$ cat src/rtl/delta_gen_pipe.sv
// Output-layer delta generator: per channel, delta = act'(y) * (t - act(y)), streamed one channel per cycle
// through a 3-stage stallable pipeline. act is a hard sigmoid, act' is a*(1-a); requires 2*(T_W-1) >= FRAC_SH.
module delta_gen_pipe #(
    parameter int N_OUT   = 4,
    parameter int T_W     = 8,
    parameter int Y_W     = 12,
    parameter int DACT_W  = 16,
    parameter int D_W     = 16,
    parameter int FRAC_SH = 7,
    localparam int CH_W   = (N_OUT > 1) ? $clog2(N_OUT) : 1
) (
    input  logic                       clk,
    input  logic                       rst,
    input  logic                       in_valid,
    output logic                       in_ready,
    input  logic [1:0]                 mode,
    input  logic [N_OUT*T_W-1:0]       t_in,
    input  logic [N_OUT*Y_W-1:0]       y_in,
    output logic                       out_valid,
    input  logic                       out_ready,
    output logic [CH_W-1:0]            out_ch,
    output logic signed [D_W-1:0]      out_delta,
    output logic                       out_last,
    output logic                       out_sat,
    output logic                       busy
);

    localparam int YE  = (Y_W > T_W) ? Y_W : T_W;
    localparam int LW  = YE + 2;
    localparam int QW  = 2*Y_W + DACT_W + 2;
    localparam int PW  = DACT_W + T_W;
    localparam int EW  = ((PW > D_W) ? PW : D_W) + 1;
    localparam int DSH = 2*(T_W-1) - FRAC_SH;

    localparam logic [1:0] IDLE  = 2'd0;
    localparam logic [1:0] RUN   = 2'd1;
    localparam logic [1:0] DRAIN = 2'd2;

    localparam logic [CH_W-1:0]          LAST_CH = CH_W'(N_OUT-1);
    localparam logic signed [T_W-1:0]    T_MAX   = {1'b0, {(T_W-1){1'b1}}};
    localparam logic signed [T_W-1:0]    T_MIN   = {1'b1, {(T_W-1){1'b0}}};
    localparam logic signed [D_W-1:0]    D_MAX   = {1'b0, {(D_W-1){1'b1}}};
    localparam logic signed [D_W-1:0]    D_MIN   = {1'b1, {(D_W-1){1'b0}}};
    localparam logic signed [DACT_W-1:0] D_ONE   = DACT_W'(1 << FRAC_SH);
    localparam logic signed [LW-1:0]     L_QTR   = LW'(1 << (T_W-2));
    localparam logic signed [LW-1:0]     L_AMAX  = LW'((1 << (T_W-1)) - 1);
    localparam logic signed [QW-1:0]     Q_HALF  = QW'(1 << (T_W-1));

    logic [1:0]           state;
    logic [CH_W-1:0]      cnt;
    logic [1:0]           mode_q;
    logic [N_OUT*T_W-1:0] t_q;
    logic [N_OUT*Y_W-1:0] y_q;

    logic adv, issue;

    logic                     s1_valid, s1_last, s1_sat, s1_use_dif;
    logic [CH_W-1:0]          s1_ch;
    logic signed [T_W-1:0]    s1_a, s1_t;

    logic                     s2_valid, s2_last, s2_sat;
    logic [CH_W-1:0]          s2_ch;
    logic signed [DACT_W-1:0] s2_d;
    logic signed [T_W-1:0]    s2_diff;

    assign adv      = !out_valid || out_ready;
    assign issue    = (state == RUN) && adv;
    assign in_ready = (state == IDLE) && !rst;
    assign busy     = (state != IDLE);

    always_ff @(posedge clk or posedge rst) begin
        if (rst) begin
            state  <= IDLE;
            cnt    <= '0;
            mode_q <= '0;
            t_q    <= '0;
            y_q    <= '0;
        end else begin
            case (state)
                IDLE: begin
                    if (in_valid) begin
                        mode_q <= mode;
                        t_q    <= t_in;
                        y_q    <= y_in;
                        cnt    <= '0;
                        state  <= RUN;
                    end
                end
                RUN: begin
                    if (adv) begin
                        if (cnt == LAST_CH) begin
                            state <= DRAIN;
                        end else begin
                            cnt <= cnt + CH_W'(1);
                        end
                    end
                end
                DRAIN: begin
                    if (out_valid && out_ready && out_last) begin
                        state <= IDLE;
                    end
                end
                default: state <= IDLE;
            endcase
        end
    end

    // Stage 1: activation, either hard sigmoid (y/4 + half, clamped to [0, max]) or a clipped pass-through.
    logic signed [Y_W-1:0] y_sel;
    logic signed [T_W-1:0] t_sel;
    logic signed [YE-1:0]  y_ext;
    logic signed [LW-1:0]  lut_v;
    logic signed [T_W-1:0] a_nxt;
    logic                  a_clip;

    always_comb begin
        y_sel  = y_q[cnt*Y_W +: Y_W];
        t_sel  = t_q[cnt*T_W +: T_W];
        y_ext  = YE'(y_sel);
        lut_v  = (LW'(y_sel) >>> 2) + L_QTR;
        a_clip = 1'b0;
        if (mode_q == 2'd2) begin
            a_nxt = y_ext[T_W-1:0];
            if (y_ext[YE-1:T_W-1] != {(YE-T_W+1){y_ext[T_W-1]}}) begin
                a_clip = 1'b1;
                a_nxt  = y_ext[YE-1] ? T_MIN : T_MAX;
            end
        end else if (lut_v[LW-1]) begin
            a_nxt = '0;
        end else if (lut_v > L_AMAX) begin
            a_nxt = T_MAX;
        end else begin
            a_nxt = lut_v[T_W-1:0];
        end
    end

    logic signed [T_W:0]      diff_w;
    logic signed [T_W-1:0]    diff_nxt;
    logic                     diff_clip;
    logic signed [QW-1:0]     a_wide;
    logic signed [DACT_W-1:0] d_nxt;

    always_comb begin
        diff_w    = (T_W+1)'(s1_t) - (T_W+1)'(s1_a);
        diff_clip = (diff_w[T_W] != diff_w[T_W-1]);
        diff_nxt  = diff_clip ? (diff_w[T_W] ? T_MIN : T_MAX) : diff_w[T_W-1:0];
        a_wide    = QW'(s1_a);
        d_nxt     = s1_use_dif ? DACT_W'((a_wide * (Q_HALF - a_wide)) >>> DSH) : D_ONE;
    end

    logic signed [EW-1:0]  prod, shifted;
    logic signed [D_W-1:0] delta_nxt;
    logic                  delta_clip;

    always_comb begin
        prod       = EW'(s2_d) * EW'(s2_diff);
        shifted    = prod >>> FRAC_SH;
        delta_clip = (shifted[EW-1:D_W-1] != {(EW-D_W+1){shifted[D_W-1]}});
        delta_nxt  = delta_clip ? (shifted[EW-1] ? D_MIN : D_MAX) : shifted[D_W-1:0];
    end

    // Whole pipeline moves as one; last and sat are gated by valid so idle bubbles never flag.
    always_ff @(posedge clk or posedge rst) begin
        if (rst) begin
            s1_valid   <= 1'b0;
            s1_last    <= 1'b0;
            s1_sat     <= 1'b0;
            s1_use_dif <= 1'b0;
            s1_ch      <= '0;
            s1_a       <= '0;
            s1_t       <= '0;
            s2_valid   <= 1'b0;
            s2_last    <= 1'b0;
            s2_sat     <= 1'b0;
            s2_ch      <= '0;
            s2_d       <= '0;
            s2_diff    <= '0;
            out_valid  <= 1'b0;
            out_ch     <= '0;
            out_delta  <= '0;
            out_last   <= 1'b0;
            out_sat    <= 1'b0;
        end else if (adv) begin
            s1_valid   <= issue;
            s1_last    <= issue && (cnt == LAST_CH);
            s1_sat     <= a_clip;
            s1_use_dif <= (mode_q == 2'd0) || (mode_q == 2'd3);
            s1_ch      <= cnt;
            s1_a       <= a_nxt;
            s1_t       <= t_sel;
            s2_valid   <= s1_valid;
            s2_last    <= s1_last;
            s2_sat     <= s1_sat || diff_clip;
            s2_ch      <= s1_ch;
            s2_d       <= d_nxt;
            s2_diff    <= diff_nxt;
            out_valid  <= s2_valid;
            out_ch     <= s2_ch;
            out_delta  <= delta_nxt;
            out_last   <= s2_last;
            out_sat    <= s2_valid && (s2_sat || delta_clip);
        end
    end

endmodule

$ cat config.mk
export PLATFORM = asap7
export DESIGN_NAME = delta_gen_pipe
export DESIGN_NICKNAME = d
export VERILOG_FILES = /design/src/rtl/delta_gen_pipe.sv
export SDC_FILE = /design/constraint.sdc
export NUM_CORES = 1
export LEC_CHECK = 0
export ABC_AREA = 1
export CAP_MARGIN = 20
export CORE_MARGIN = 1
export CORE_UTILIZATION = 64
export CORNER = TC
export DETAILED_ROUTE_END_ITERATION = 10
export DONT_BUFFER_PORTS = 1
export PLACE_DENSITY = 0.79
export SYNTH_ARGS = -nofsm -noshare
export SYNTH_HDL_FRONTEND = slang
export SYNTH_SLANG_ARGS = --single-unit
export TNS_END_PERCENT = 20
$ cat constraint.sdc
# times in ps, capacitances in fF
create_clock -name clk -period 760 [get_ports clk]
set_clock_uncertainty 15 [all_clocks]
set_input_delay 0 -clock clk [delete_from_list [all_inputs] [get_ports clk]]
set_output_delay 0 -clock clk [all_outputs]
set_load 5 [all_outputs]
$ cat asap7_excerpts/config.mk
# Excerpt of asap7/config.mk
# A value set with ?= is a default, which the design's own settings replace.
export DONT_USE_CELLS          = *x1p*_ASAP7* *xp*_ASAP7*
export DONT_USE_CELLS          += SDF* ICG*
export IO_PLACER_H             ?= M4
export IO_PLACER_V             ?= M5
export MIN_ROUTING_LAYER       ?= M2
export MIN_CLK_ROUTING_LAYER   ?= M4
export MAX_ROUTING_LAYER       ?= M7
$ cat asap7_excerpts/tech.lef
# Excerpt of asap7/lef/asap7_tech_1x_201209.lef
LAYER M1
  TYPE ROUTING ;
  DIRECTION VERTICAL ;
  PITCH 0.036 ;
  WIDTH 0.018 ;
END M1
LAYER M2
  TYPE ROUTING ;
  DIRECTION HORIZONTAL ;
  WIDTH 0.018 ;
  PITCH 0.045 0.036 ;
END M2
LAYER M3
  TYPE ROUTING ;
  DIRECTION VERTICAL ;
  PITCH 0.036 ;
  WIDTH 0.018 ;
END M3
LAYER M4
  TYPE ROUTING ;
  DIRECTION HORIZONTAL ;
  PITCH 0.048 ;
  WIDTH 0.024 ;
END M4
LAYER M5
  TYPE ROUTING ;
  DIRECTION VERTICAL ;
  PITCH 0.048 ;
  WIDTH 0.024 ;
END M5
LAYER M6
  TYPE ROUTING ;
  DIRECTION HORIZONTAL ;
  PITCH 0.064 ;
  WIDTH 0.032 ;
END M6
LAYER M7
  TYPE ROUTING ;
  DIRECTION VERTICAL ;
  PITCH 0.064 ;
  WIDTH 0.032 ;
  TYPE ROUTING ;
  DIRECTION VERTICAL ;
END M7
# Excerpt of asap7/lef/asap7sc7p5t_28_R_1x_220121a.lef
SITE asap7sc7p5t
  CLASS CORE ;
  SIZE 0.054 BY 0.270 ;
END asap7sc7p5t
$ cat asap7_excerpts/setRC.tcl
# Excerpt of asap7/setRC.tcl
# Resistance in kohm and capacitance in fF, per um of wire. Final timing uses extracted values instead.
set_layer_rc -layer M2 -resistance 4.62311E-02 -capacitance 1.84542E-01
set_layer_rc -layer M3 -resistance 3.63251E-02 -capacitance 1.53955E-01
set_layer_rc -layer M4 -resistance 2.03083E-02 -capacitance 1.89434E-01
set_layer_rc -layer M5 -resistance 1.93005E-02 -capacitance 1.71593E-01
set_layer_rc -layer M6 -resistance 1.18619E-02 -capacitance 1.76146E-01
set_layer_rc -layer M7 -resistance 1.25311E-02 -capacitance 1.47030E-01
set_wire_rc -signal -resistance 3.23151E-02 -capacitance 1.73323E-01
set_wire_rc -clock -resistance 5.13971E-02 -capacitance 1.44549E-01
$ cat asap7_excerpts/cells.lib
/* Excerpt of the cell library that the flow read, with its values unchanged. Cells: for some kinds
   of gate, the type with the most total area after synthesis of run 1. It also covers part of the
   worst setup path after synthesis of run 1. Some of that path's arcs have their delay table, in
   full. Where several tables fit an arc's edges, the slowest sets its delay; tables that set no
   delay on this path are left out. Further tables are examples, with their first few index points
   only. Units and nominal conditions, the same in each file, are given once. Everything else is
   left out. */
/* asap7/lib/NLDM/asap7sc7p5t_AO_RVT_TT_nldm_211120.lib.gz */
library (asap7sc7p5t_AO_RVT_TT_nldm_211120) {
  delay_model : table_lookup;
  capacitive_load_unit (1,ff);
  leakage_power_unit : "1pW";
  time_unit : "1ps";
  voltage_unit : "1V";
  input_threshold_pct_fall : 50;
  input_threshold_pct_rise : 50;
  nom_temperature : 25;
  nom_voltage : 0.7;
  output_threshold_pct_fall : 50;
  output_threshold_pct_rise : 50;
  slew_lower_threshold_pct_fall : 10;
  slew_lower_threshold_pct_rise : 10;
  slew_upper_threshold_pct_fall : 90;
  slew_upper_threshold_pct_rise : 90;
  operating_conditions (PVT_0P7V_25C) {
    process : 1;
    temperature : 25;
    voltage : 0.7;
  }
  cell (AO21x1_ASAP7_75t_R) {
    area : 0.08748;
    leakage_power () {
      value : 121.333;
    }
    pin (Y) {
      direction : output;
      function : "(A1 * A2) + (B)";
    }
    pin (A1) {
      direction : input;
      capacitance : 0.556025;
    }
    pin (A2) {
      direction : input;
      capacitance : 0.57002;
    }
    pin (B) {
      direction : input;
      capacitance : 0.570737;
    }
  }
}
/* asap7/lib/NLDM/asap7sc7p5t_OA_RVT_TT_nldm_211120.lib.gz */
library (asap7sc7p5t_OA_RVT_TT_nldm_211120) {
  lu_table_template (delay_template_7x7_x1) {
    variable_1 : input_net_transition;
    variable_2 : total_output_net_capacitance;
  }
  cell (OAI21x1_ASAP7_75t_R) {
    area : 0.11664;
    pin (Y) {
      direction : output;
      function : "(!A1 * !A2) + (!B)";
      timing () {
        related_pin : "A2";
        timing_sense : negative_unate;
        timing_type : combinational;
        cell_rise (delay_template_7x7_x1) {
          index_1 ("5, 10, 20, 40, 80, 160, 320");
          index_2 ("0.72, 1.44, 2.88, 5.76, 11.52, 23.04, 46.08");
          values ( \
            "10.3322, 13.1683, 18.7966, 29.9517, 52.2451, 96.7766, 185.788", \
            "11.6909, 14.5349, 20.1832, 31.3675, 53.6559, 98.1501, 187.188", \
            "14.1583, 17.2087, 22.8561, 34.0502, 56.3046, 100.952, 189.98", \
            "17.7709, 21.4119, 27.9083, 39.3948, 61.8334, 106.403, 195.057", \
            "22.9054, 27.3503, 35.5232, 49.1045, 72.5953, 117.166, 206.036", \
            "29.9966, 36.0839, 46.4939, 63.1631, 91.4179, 138.746, 228.205", \
            "40.5997, 48.6266, 61.9226, 83.4973, 119.041, 175.968, 270.975" \
          );
        }
      }
    }
    pin (A1) {
      direction : input;
      capacitance : 1.1124;
    }
    pin (A2) {
      direction : input;
      capacitance : 0.952497;
    }
    pin (B) {
      direction : input;
      capacitance : 1.25069;
    }
  }
}
/* asap7/lib/NLDM/asap7sc7p5t_SEQ_RVT_TT_nldm_220123.lib */
library (asap7sc7p5t_SEQ_RVT_TT_nldm_220123) {
  power_lut_template (passive_power_template_7x1) {
    variable_1 : input_transition_time;
  }
  cell (DFFASRHQNx1_ASAP7_75t_R) {
    area : 0.37908;
    leakage_power () {
      value : 288.555;
    }
    pin (QN) {
      direction : output;
      function : "IQN";
    }
    pin (CLK) {
      direction : input;
      capacitance : 0.462899;
      internal_power () {
        when : "(!D * !RESETN * !SETN * !QN)";
        rise_power (passive_power_template_7x1) {
          index_1 ("5, 10, 20");
          values ( \
            "0.267014, 0.264108, 0.259228" \
          );
        }
      }
    }
    pin (D) {
      direction : input;
      capacitance : 0.561679;
    }
    pin (RESETN) {
      direction : input;
      capacitance : 0.73979;
    }
    pin (SETN) {
      direction : input;
      capacitance : 1.07945;
    }
    ff (IQN,IQNN) {
      clear : "!SETN";
      clocked_on : "CLK";
      next_state : "!D";
      preset : "!RESETN";
    }
  }
}
/* asap7/lib/NLDM/asap7sc7p5t_SIMPLE_RVT_TT_nldm_211120.lib.gz */
library (asap7sc7p5t_SIMPLE_RVT_TT_nldm_211120) {
  lu_table_template (delay_template_7x7_x1) {
    variable_1 : input_net_transition;
    variable_2 : total_output_net_capacitance;
  }
  cell (FAx1_ASAP7_75t_R) {
    area : 0.20412;
    leakage_power () {
      value : 212.189;
    }
    pin (CON) {
      direction : output;
      function : "(!A * !B) + (!A * !CI) + (!B * !CI)";
    }
    pin (SN) {
      direction : output;
      function : "(A * B * !CI) + (A * !B * CI) + (!A * B * CI) + (!A * !B * !CI)";
      timing () {
        related_pin : "CON";
        timing_sense : negative_unate;
        timing_type : combinational_rise;
        when : "(!A * !B * CI)";
        cell_rise (delay_template_7x7_x1) {
          index_1 ("5, 10, 20, 40, 80, 160, 320");
          index_2 ("0.72, 1.44, 2.88, 5.76, 11.52, 23.04, 46.08");
          values ( \
            "11.3629, 15.6546, 24.1002, 40.8407, 74.2294, 140.948, 274.355", \
            "13.0573, 17.3881, 25.8742, 42.6323, 76.0433, 142.76, 276.17", \
            "16.4957, 20.8847, 29.4125, 46.2346, 79.7015, 146.428, 279.796", \
            "21.7195, 27.3014, 36.4748, 53.2985, 86.8538, 153.598, 286.905", \
            "28.6751, 36.5068, 48.7636, 67.9296, 101.257, 168.126, 301.116", \
            "38.0815, 48.506, 65.2343, 91.3944, 130.421, 197.487, 330.008", \
            "50.9761, 65.1134, 87.426, 123.191, 176.527, 255.725, 386.726" \
          );
        }
      }
    }
    pin (A) {
      direction : input;
      capacitance : 1.82696;
    }
    pin (B) {
      direction : input;
      capacitance : 1.99671;
    }
    pin (CI) {
      direction : input;
      capacitance : 1.49446;
    }
  }
}
# Yosys cells after proc, flatten, opt, wreduce, memory -nomap -nowiden
# Cells that the tools add are included.
# Widths: inputs -> output; s select.
[classes]
n_addsub = 4
mul = 3
magnitude_cmp = 1
n_eq_ne = 13
n_shift = 2
mux = 21
n_reduce_logical = 19
[op_table]
columns = ["cell", "count"]
rows = [
  ["$mux 8", 7],
  ["$mux 16", 3],
  ["$shiftx 48x7->12", 1],
  ["$shiftx 32x6->8", 1],
  ["$mul 16x8->24", 1],
  ["$mul 8x10->18", 1],
  ["$mux 2", 7],
  ["$add 10x8->11 const B", 1],
  ["$gt 11x8->1 const B", 1],
  ["$sub 9x8->10 const A", 1],
  ["$ne 9x9->1", 1],
  ["$sub 8x8->9", 1],
  ["$eq 2x2->1 const B", 4],
  ["$ne 2x2->1 const B", 4],
  ["$reduce_and 4->1", 2],
  ["$logic_and 1x1->1", 6],
  ["$pmux 2 s3", 1],
  ["$logic_not 2->1", 2],
  ["$logic_or 1x1->1", 4],
  ["$mul 2x2->4 const B", 1],
  ["$ne 4x4->1", 1],
  ["$pmux 2 s2", 1],
  ["$reduce_bool 2->1", 2],
  ["$add 2x1->2 const B", 1],
  ["6 further kinds", 8],
]
[totals]
register_bits = 158
in_bits = 86
wordCells = 86

# Depth between registers and ports, before layout
# Gate-level depths: netlist of run 1.
[depth]
word_depth = 7
depth_mapped = 24

# Least setup slack after synthesis of run 1
# Ideal clock, no wire load.
[synth_timing]
kind = "flip-flop to flip-flop"
startpoint = "register s1_a[1]"
endpoint = "register s2_d[6]"
t_arrival_ps = 658.5
t_required_ps = 717.6
slack_ps = 59.1
path_stages_with_launch = 24
n_path_buf = 0
period_less_slack_ps = 700.9
cell_sequence = "DFFASRHQNx1 -> INVx1 -> NAND2x1 -> AND3x1 -> FAx1 -> INVx1 -> FAx1 -> INVx1 -> FAx1 -> INVx1 -> FAx1 -> INVx1 -> FAx1 -> INVx1 -> FAx1 -> INVx1 -> AND3x1 -> AO21x1 -> NAND2x1 -> INVx1 -> OAI21x1 -> NAND2x1 -> XOR2x1 -> OAI21x1"
[synth_via]
elab_chain_cells = 3
[synth_lines]
columns = ["element", "line_no", "text"]
rows = [
  ["start: declaration", "59", "logic signed [T_W-1:0] s1_a, s1_t;"],
  ["start signal: assignment", "189", "s1_a <= a_nxt;"],
  ["$sub 9x8->10", "148", "d_nxt = s1_use_dif ? DACT_W'((a_wide * (Q_HALF - a_wide)) >>> DSH) : D_ONE;"],
  ["$mul 8x10->18 *", "148", ""],
  ["$mux 16 *", "148", ""],
  ["end signal: assignment", "195", "s2_d <= d_nxt;"],
  ["end: declaration", "63", "logic signed [DACT_W-1:0] s2_d;"],
]
# Every way passes the cells marked *; elsewhere a longest branch is shown, timed or not.
# A chain may end at the register's enable or synchronous reset.

# Final worst setup path of run 1
[layout_timing]
startpoint = "register s1_a[0]"
endpoint = "register s2_d[6]"
# Same word-level chain as after synthesis.

# The excerpt's cells in the synthesized netlist of run 1
[synth_cell_usage]
columns = ["lib_cell", "count", "total_area_um2"]
rows = [
  ["DFFASRHQNx1", 147, 55.725],
  ["FAx1", 96, 19.596],
  ["AO21x1", 221, 19.333],
  ["OAI21x1", 30, 3.499],
  ["other types (38)", 810, 69.707],
  ["total", 1304, 167.860],
]

# Cell delays on the worst setup path before layout of run 1
# Ideal clock, no wire load.
[synth_path_start]
kind = "flip-flop to flip-flop"
launch_clock_arrival_ps = 0.0
[synth_arcs]
columns = ["lib_cell", "arc", "edges", "input_transition_ps", "load_fF", "arc_delay_ps", "t_out_ps"]
rows = [
  ["DFFASRHQNx1", "CLK->QN", "rise->rise", 0.0, 6.96, 82.4, 82.4],
  ["INVx1", "A->Y", "rise->fall", 73.1, 4.53, 39.3, 121.8],
  ["NAND2x1", "B->Y", "fall->rise", 45.6, 2.14, 27.4, 149.2],
  ["AND3x1", "C->Y", "rise->rise", 30.9, 3.08, 38.7, 187.9],
  ["FAx1", "B->SN", "rise->fall", 32.7, 0.62, 43.2, 231.1],
  ["INVx1", "A->Y", "fall->rise", 25.7, 2.00, 19.3, 250.4],
  ["FAx1", "B->CON", "rise->fall", 23.7, 0.62, 20.9, 271.3],
  ["FAx1", "CON->SN", "fall->rise", 23.7, 0.62, 16.8, 288.1],
  ["INVx1", "A->Y", "rise->fall", 33.5, 2.00, 18.8, 306.8],
  ["FAx1", "B->CON", "fall->rise", 21.1, 2.00, 35.8, 342.6],
  ["FAx1", "CON->SN", "rise->fall", 54.7, 0.62, 19.5, 362.2],
  ["INVx1", "A->Y", "fall->rise", 25.2, 2.00, 19.1, 381.3],
  ["(+3 left out)", "-", "-", "-", "-", "-", "-"],
  ["FAx1", "B->CON", "fall->rise", 21.2, 0.62, 24.7, 462.6],
  ["INVx1", "A->Y", "rise->fall", 33.6, 2.60, 21.4, 484.0],
  ["FAx1", "CI->CON", "fall->rise", 24.6, 0.62, 23.7, 507.8],
  ["INVx1", "A->Y", "rise->fall", 46.7, 1.11, 16.6, 524.4],
  ["AND3x1", "B->Y", "fall->fall", 18.3, 1.17, 20.8, 545.2],
  ["AO21x1", "A1->Y", "fall->fall", 11.3, 1.56, 25.1, 570.3],
  ["NAND2x1", "B->Y", "fall->rise", 15.3, 1.09, 13.5, 583.8],
  ["INVx1", "A->Y", "rise->fall", 16.9, 0.95, 10.3, 594.1],
  ["OAI21x1", "A2->Y", "fall->rise", 10.9, 0.99, 13.0, 607.1],
  ["NAND2x1", "B->Y", "rise->fall", 18.7, 1.50, 12.9, 620.0],
  ["XOR2x1", "A->Y", "fall->fall", 15.2, 0.95, 26.0, 646.1],
  ["OAI21x1", "A2->Y", "fall->rise", 15.8, 0.56, 12.5, 658.5],
]
[synth_path_end]
t_arrival_ps = 658.5
t_required_ps = 717.6
slack_ps = 59.1

==> results.toml, run 1 <==
[run_status]
status = "finished, violations left"
violations = "hold timing, slew limit"

[yosys]
avgSynthCellArea_sq_um = 0.129
synth-simple-area-share = 0.200
synth_comb_area_leader = "simple AND/OR/NAND/NOR gates"
syn-instance-count = 1304
yosysSeqAreaShare = 0.332
yosysWarnings = 1
synthFlopType = "DFFASRHQNx1"
synth_compound_area_frac = 0.194
synthAdderAreaFrac = 0.119
synth_seq_cells = 147
synth_area_sq_um = 168
synth-xor-area-share = 0.0582
synthDistinctLibCells = 42
ys_async_sr_fraction = 1.00

[grt]
grt_use_total = 0.150
grt_overflow = 0
grt_max_degree = 165
grt_pass1_wl_mm = 6.38
grt_pass1_vias = 12515

[route]
drc = 0
antenna_left = 0
wl_m4_mm = 1.31
num_vias = 16165
first_iter_violations = 572
routed_wl_mm = 5.74
dr_wl_m3_mm = 2.76
vias_per_cell = 7.74
detail_route.wl_per_cell_microns = 2.75
drt-m2-wl_mm = 1.28
dr.pass1.iters = 5

[placed_design]
place_inst = 1521
port_buffers = 0
place.gp.congestion = 0.573
hpwl_mm = 2.20
postPlaceCellArea_sq_um = 174

[final_layout]
num_antenna_cells = 0
area_growth_pct = 30.5
nFillCells = 704
final_common_cell = "BUFx2"
final_net_count = 2139
layout.cells.non_filler = 2088
final_area_sq_um = 219
drive_gt1_frac = 0.384
final_cell_mix = "534 x BUFx2, 221 x AO21x1, 211 x INVx1"

[floorplan]
core.rowCount = 59
dieArea_sq_um = 331
fp.dieW_microns = 18.2
core_sq_um = 257
start_util = 0.653
ios = 109
die-height_microns = 18.2

[setup_path]
startpoint_type = "flop"
worstSetupEndpointType = "flop"
path_class = "reg2reg"
cp.arrival_ps = 796
required_ps = 810
critPathMaxFanout = 7

[clock_network]
tritoncts = "built"
cts.sinks = 147
cts-root-buf = "BUFx4"
h-tree-depth = 4
cts_buffers = 17
cts.clk_slew.worst_paths_ps = 23
clock_latency_ps = 94
cts.path.max_buffers = 2

[sta]
finalCriticalPeriod_ps = 746
worstMarginPinSlew_ps = 330
holdWs_ps = -1.25
drv_slew = 24
hold_viol = 2
setup_viol = 0
finalCritPeriodShare = 0.982
fmax_mhz = 1340
finalSetupTns_ps = 0
maxSlewHeadroom = -0.0322

[min_path]
worst_hold_path_type = "in2async"

[run]
cap_viol_max_count = 0
area by class of cell:
class	count	area, sq um	share of cell area
Sequential cell	147	55.7	0.254
Multi-Input combinational cell	865	96.0	0.438
Timing Repair Buffer	559	41.3	0.189
Inverter	220	9.89	0.0451
Clock buffer	18	3.54	0.0162
Clock inverter	14	2.68	0.0123
Tap cell	118	3.44	0.0157
Tie cell	147	6.43	0.0294
path summary, 6_finish.rpt:
kind | startpoint | to | slack (ps) | depth (start not counted)
min reg2reg | s1_t[1] | s1_t[1] | 47 | 1
max in group asynchronous | rst | y_q[22] | 624 | 8
max reg2reg | s1_a[0] | s2_d[6] | 14 | 23
min in group clk | t_in[24] | t_q[24] | 0.9 | 7
min | rst | y_q[2] | -1 | 7
max | s1_a[0] | s2_d[6] | 14 | 23
metrics by stage:
stage / setup WS, ps / util
2_1_floorplan: 59.1 / -
3_3_place_gp: 55.0 / 0.675
3_5_place_dp: 34.6 / 0.675
4_1_cts: 34.6 / 0.788
5_1_grt: -16.8 / 0.851
6_report: 13.7 / 0.851
sequential cells by signal (all words and copies together), names as in the netlist, 2 cells and up:
| signal | count |
|---|---|
| s1_t | 8 |
| s1_a | 8 |
| out_ch | 2 |
| cnt | 2 |
| t_q | 32 |
| state | 2 |
| s2_diff | 8 |
| out_delta | 12 |
| s2_ch | 2 |
| s1_ch | 2 |
| y_q | 48 |
| s2_d | 9 |
| mode_q | 2 |
timing repair:
action / in CTS / in global routing
endpoints found under the hold margin: 239 / 53
setup buffers: 0 / 0
hold buffers: 311 / 224
worst max-delay path, stage by stage (launching register included):
cell and delay, ps:
DFFASRHQNx1 92, AND2x2 45, INVx1 24, AND3x1 44
FAx1 49, INVx1 21, FAx1 40, INVx1 20
FAx1 57, INVx1 20, FAx1 42, INVx1 20
FAx1 26, INVx1 22, FAx1 25, INVx1 16
AND3x1 21, AO21x1 26, NAND2x1 15, INVx1 12
OAI21x1 14, NAND2x1 13, XOR2x1 27, OAI21x1 13
cell usage after synthesis (3+ instances only):
master,n,area (sq um)
XNOR2x1,5,0.875
OR4x1,3,0.306
NOR2x2,7,1.02
AND3x1,19,1.66
MAJx2,3,0.394
OR2x2,7,0.612
BUFx4f,4,0.467
XOR2x2,41,6.58
AO221x1,4,0.583
NOR2x1,210,18.4
INVx2,5,0.292
OR3x1,6,0.525
AO32x1,15,1.75
INVx1,213,9.32
BUFx6f,4,0.583
BUFx3,7,0.612
OA21x2,24,2.45
XNOR2x2,9,1.44
AOI21x1,21,2.45
FAx1,96,19.6
AND2x2,60,5.25
BUFx2,53,3.86
NAND2x1,54,4.72
XOR2x1,5,0.875
AO22x1,3,0.394
OAI21x1,30,3.50
AOI22x1,5,0.729
AO21x1,221,19.3
DFFASRHQNx1,147,55.7
BUFx12f,3,0.787
OAI22x1,6,0.875
cell families after synthesis:
| family | after synthesis |
|---|---|
| simple gates | 373 |
| buf+inv | 291 |
| xor+xnor | 60 |
| compound gates | 333 |
| flops | 147 |
| fa+ha+maj | 99 |
| other cells | 1 |
per-layer routing:
metal  vias up  GRT usage  share of wire
M2        7960      0.331           0.22
M5          26     0.0313          0.066
M3        2709      0.327           0.48
M6           0          0         0.0024
M1        5014          -              -
M4         456     0.0417           0.23
M7           -          0              0
Power of run 1 is left out: the tool's default activity adds up to more than one toggle a clock period on the data nets, which glitch-free logic cannot reach.
==> run 2, diff against run 1 <==
--- a/config.mk
+++ b/config.mk
@@ -12,6 +12,7 @@
 export CORNER = TC
 export DETAILED_ROUTE_END_ITERATION = 10
 export DONT_BUFFER_PORTS = 1
+export GPL_TIMING_DRIVEN = 0
 export PLACE_DENSITY = 0.79
 export SYNTH_ARGS = -nofsm -noshare
 export SYNTH_HDL_FRONTEND = slang
==> run 2 against run 1 <==
The flow finishes with violations (hold timing); global-route usage is 1.6 points higher; largest cell class unchanged; wire length is 3.6% higher; final cell count is 2.1% higher; first-iteration DRC count is 13% higher; highest routed layer unchanged; non-clock buffer count is 44 higher; sequential share of layout area is 0.52 points lower.
==> results.toml, run 2 (same netlist as run 1, synthesis figures left out) <==
[run_status]
status = "finished, violations left"
violations = "hold timing"

[grt]
grt_max_degree = 59
grt_overflow = 0
grt_use_total = 0.165
grt_pass1_vias = 13230
grt_pass1_wl_mm = 6.93

[setup_path]
r2r_slack_ps = 16
path_class = "reg2reg"
critPathMaxFanout = 7
cp.arrival_ps = 794
required_ps = 810
worstSetupEndpointType = "flop"
startpoint_type = "flop"
reg2reg_depth = 20
r2r_start = "s1_a[1]"
r2r_end = "s2_d[6]"

[final_layout]
area_growth_pct = 33.2
final_area_sq_um = 224
nFillCells = 644
num_antenna_cells = 0
final_net_count = 2183
regArea_sq_um = 55.7
final_cell_mix = "579 x BUFx2, 221 x AO21x1, 210 x NOR2x1, 210 x INVx1"
multi_input_area_sq_um = 96.0
drive_gt1_frac = 0.398
top_register = "y_q"
largest_reg_flops = 48
reg.largest.list = "y_q (48), t_q (32), out_delta (12)"
final_common_cell = "BUFx2"

[min_path]
worst_hold_path_type = "in2reg"
whs_path_depth = 7
hp-start = "t_in[19]"
holdPathEnd = "t_q[19]"

[clock_network]
cts.sinks = 147
cts.path.max_buffers = 2
cts_buffers = 17
cts.clk_slew.worst_paths_ps = 25
cts-root-buf = "BUFx4"
clock_latency_ps = 92
h-tree-depth = 4
tritoncts = "built"

[floorplan]
core.rowCount = 59
start_util = 0.653
core_sq_um = 257
fp.dieW_microns = 18.2
dieArea_sq_um = 331
ios = 109
die-height_microns = 18.2

[sta]
finalSetupTns_ps = 0
fmax_mhz = 1340
hold_viol = 1
maxSlewHeadroom = 0.343
drv_slew = 0
setup_viol = 0
holdWs_ps = -0.766
finalCritPeriodShare = 0.980
worstMarginPinSlew_ps = 210
finalCriticalPeriod_ps = 744

[placed_design]
postPlaceCellArea_sq_um = 179
port_buffers = 0
place.gp.congestion = 0.574
hpwl_mm = 2.52

[route]
drc = 0
first_iter_violations = 645
num_vias = 16547
vias_per_cell = 7.76
dr.pass1.iters = 5
antenna_left = 0
detail_route.wl_per_cell_microns = 2.79
routed_wl_mm = 5.95

[run]
cap_viol_max_count = 0
-- run 2: what timing repair did --
action	CTS	global route
endpoints found under the setup margin	0	2
resized for setup	0	2
hold buffers	324	202
hold endpoints to repair	251	50
setup buffers	0	4
-- run 2: critical path, cell delays in order (launching register included) --
cell and delay (ps):
DFFASRHQNx1 87, BUFx3 33, AND3x4 27, XOR2x2 41, AND2x2 26, FAx1 39, INVx1 20, FAx1 42
INVx1 20, FAx1 59, FAx1 101, FAx1 44, INVx1 19, AND3x1 22, AO21x1 26, NAND2x1 15
INVx1 12, OAI21x1 14, NAND2x1 14, XOR2x1 28, OAI21x1 15
-- run 2: metal layers --
metal  GRT usage  share of wire  vias up  routed length (microns)
M2         0.348           0.23     8220                     1350
M1             -              -     5104                        -
M4        0.0471           0.21      431                     1280
M5        0.0519          0.058       28                      345
M3         0.362           0.50     2764                     2950
M6             0         0.0034        0                       20
M7             0              0        -                        0
-- run 2: final cells by class --
| type | count | area share |
|---|---|---|
| Timing Repair Buffer | 532 | 0.177 |
| Buffer | 71 | 0.0282 |
| Tie cell | 147 | 0.0288 |
| Clock inverter | 14 | 0.0119 |
| Inverter | 220 | 0.0443 |
| Clock buffer | 18 | 0.0159 |
| Sequential cell | 147 | 0.249 |
| Multi-Input combinational cell | 865 | 0.429 |
| Tap cell | 118 | 0.0154 |
-- run 2: how the worst max path moves through the flow --
stage | slack [ps] | startpoint | end
after floorplan | 59 | s1_a[1] | s2_d[6]
after global placement | 10 | s1_a[1] | s2_d[6]
after detailed placement | 5 | s1_a[1] | s2_d[6]
after CTS | 6 | s1_a[1] | s2_d[6]
after global routing | -8 | s1_a[5] | s2_d[6]
final | 16 | s1_a[1] | s2_d[6]
-- run 2: metrics by stage --
stage	utilization	hold slack [ps]	setup slack (ps)	std cells
after floorplan	-	-7.10	59.1	1450
after global placement	0.691	-7.04	9.75	1568
after detailed placement	0.694	-10.1	4.82	1570
after CTS	0.810	-67.8	6.18	1926
after global routing	0.869	1.34	-8.36	2132
final	0.869	-0.766	15.6	2132
Power of run 2 is left out for the same reason.
==> run 3, diff against run 2 <==
--- a/config.mk
+++ b/config.mk
@@ -8,12 +8,12 @@
 export ABC_AREA = 1
 export CAP_MARGIN = 20
 export CORE_MARGIN = 1
-export CORE_UTILIZATION = 64
+export CORE_UTILIZATION = 50
 export CORNER = TC
 export DETAILED_ROUTE_END_ITERATION = 10
 export DONT_BUFFER_PORTS = 1
 export GPL_TIMING_DRIVEN = 0
-export PLACE_DENSITY = 0.79
+export PLACE_DENSITY = 0.65
 export SYNTH_ARGS = -nofsm -noshare
 export SYNTH_HDL_FRONTEND = slang
 export SYNTH_SLANG_ARGS = --single-unit
==> run 3 against run 2 <==
The flow now finishes without violations; fmax grew 3.8%; flip-flop and latch count did not move; non-clock buffer count rose by 36; first-iteration DRC count is 34% lower; final cell count increased by 2.4%; critical path type unchanged.
==> results.toml, run 3 (same netlist as run 1, synthesis figures left out) <==
[floorplan]
core_sq_um = 330
start_util = 0.508
dieArea_sq_um = 413
die-height_microns = 20.3
fp.dieW_microns = 20.3
core.rowCount = 67
ios = 109

[placed_design]
dp_slack_ps = -4.47
hpwl_mm = 2.62
port_buffers = 0
place_inst = 1586
place.gp.congestion = 0.565

[grt]
grt_overflow = 0
grt_pass1_vias = 12280
grt_use_total = 0.116
grt_pass1_wl_mm = 6.15
grt_max_degree = 54

[final_layout]
largest_reg_flops = 48
fin_util = 0.684
final_cell_mix = "615 x BUFx2, 221 x AO21x1, 211 x INVx1"
area_growth_pct = 34.5
final_common_cell = "BUFx2"
drive_gt1_frac = 0.408
num_antenna_cells = 0
reg.largest.list = "y_q (48), t_q (32), out_delta (12)"
final_net_count = 2219
top_register = "y_q"
layout.cells.non_filler = 2184

[sta]
setup_viol = 0
maxSlewHeadroom = 0.288
drv_slew = 0
hold_viol = 0
fmax_mhz = 1390
worstMarginPinSlew_ps = 228
finalCriticalPeriod_ps = 717
finalSetupTns_ps = 0
rsz0062_at_grt = "no"
finalCritPeriodShare = 0.944
setup_ws_ps = 42.9

[run_status]
status = "finished clean"

[clock_network]
cts.sinks = 147
cts-root-buf = "BUFx4"
cts.clk_slew.worst_paths_ps = 17
cts_buffers = 17
clock_latency_ps = 89
h-tree-depth = 4
cts.path.max_buffers = 2
tritoncts = "built"

[route]
detail_route.wl_per_cell_microns = 2.12
dr.pass1.iters = 4
antenna_left = 0
routed_wl_mm = 4.63
num_vias = 14735
drc = 0
vias_per_cell = 6.75
first_iter_violations = 428

[min_path]
worst_hold_path_type = "in2reg"

[setup_path]
critPathMaxFanout = 5
path_class = "reg2reg"
cp.arrival_ps = 768
worstSetupEndpointType = "flop"
required_ps = 810
startpoint_type = "flop"

[run]
cap_viol_max_count = 0
==> run 3: per-stage QoR <==
stage / hold WS (ps) / area [sq um]
floorplan: -7.10 / 174
global placement: -7.02 / 178
detailed placement: -7.17 / 179
CTS: -68.6 / 208
global route: 0.183 / 226
finish: 2.64 / 226
==> run 3: metal layers <==
layer,wire length (microns),part of all wire,vias up,global-route usage
M1,-,-,5169,-
M2,1410,0.31,7986,0.257
M3,2430,0.52,1430,0.255
M4,637,0.14,150,0.0278
M5,148,0.032,0,0.0219
M6,0,0,0,0
M7,0,0,-,0
==> run 3: path summary, 6_finish.rpt <==
check                              start             to  slack, ps  cells past startpoint
min reg2reg                out_delta[14]  out_delta[14]         42                      1
max reg2reg                      s1_a[1]        s2_d[6]         43                     24
max                              s1_a[1]        s2_d[6]         43                     24
min in group asynchronous            rst        y_q[17]         16                      6
min                              y_in[9]         y_q[9]          3                      7
max in group asynchronous            rst   out_delta[4]        524                      8
==> run 3: layout make-up <==
class,count,area (sq um)
tie,147,6.43
tap,134,3.91
sequential,147,55.7
clock inverter,9,1.05
buffer,71,6.31
clock buffer,23,4.24
timing repair buffer,568,42.2
inverter,220,9.89
multi-input combinational,865,96.0
fill,1472,104
==> run 3: what timing repair did <==
item,4_1_cts,5_1_grt
pin swaps,1,0
endpoints found under the setup margin,1,2
setup buffers,2,4
cloned,0,0
gates resized for setup,0,1
hold endpoints to repair,233,62
hold buffers,328,232
==> run 3: critical path, stage by stage (launching register included) <==
cell         delay, ps
DFFASRHQNx1         71
BUFx3               30
AND2x2              24
INVx1               21
AND3x1              41
FAx1                46
INVx1               20
FAx1                40
INVx1               20
FAx1                57
INVx1               20
FAx1                39
INVx1               20
FAx1                26
INVx1               22
FAx1                26
INVx1               16
AND3x1              21
AO21x1              27
NAND2x1             15
INVx1               11
OAI21x1             13
NAND2x1             13
XOR2x1              26
OAI21x1             13
Power of run 3 is left out for the same reason.
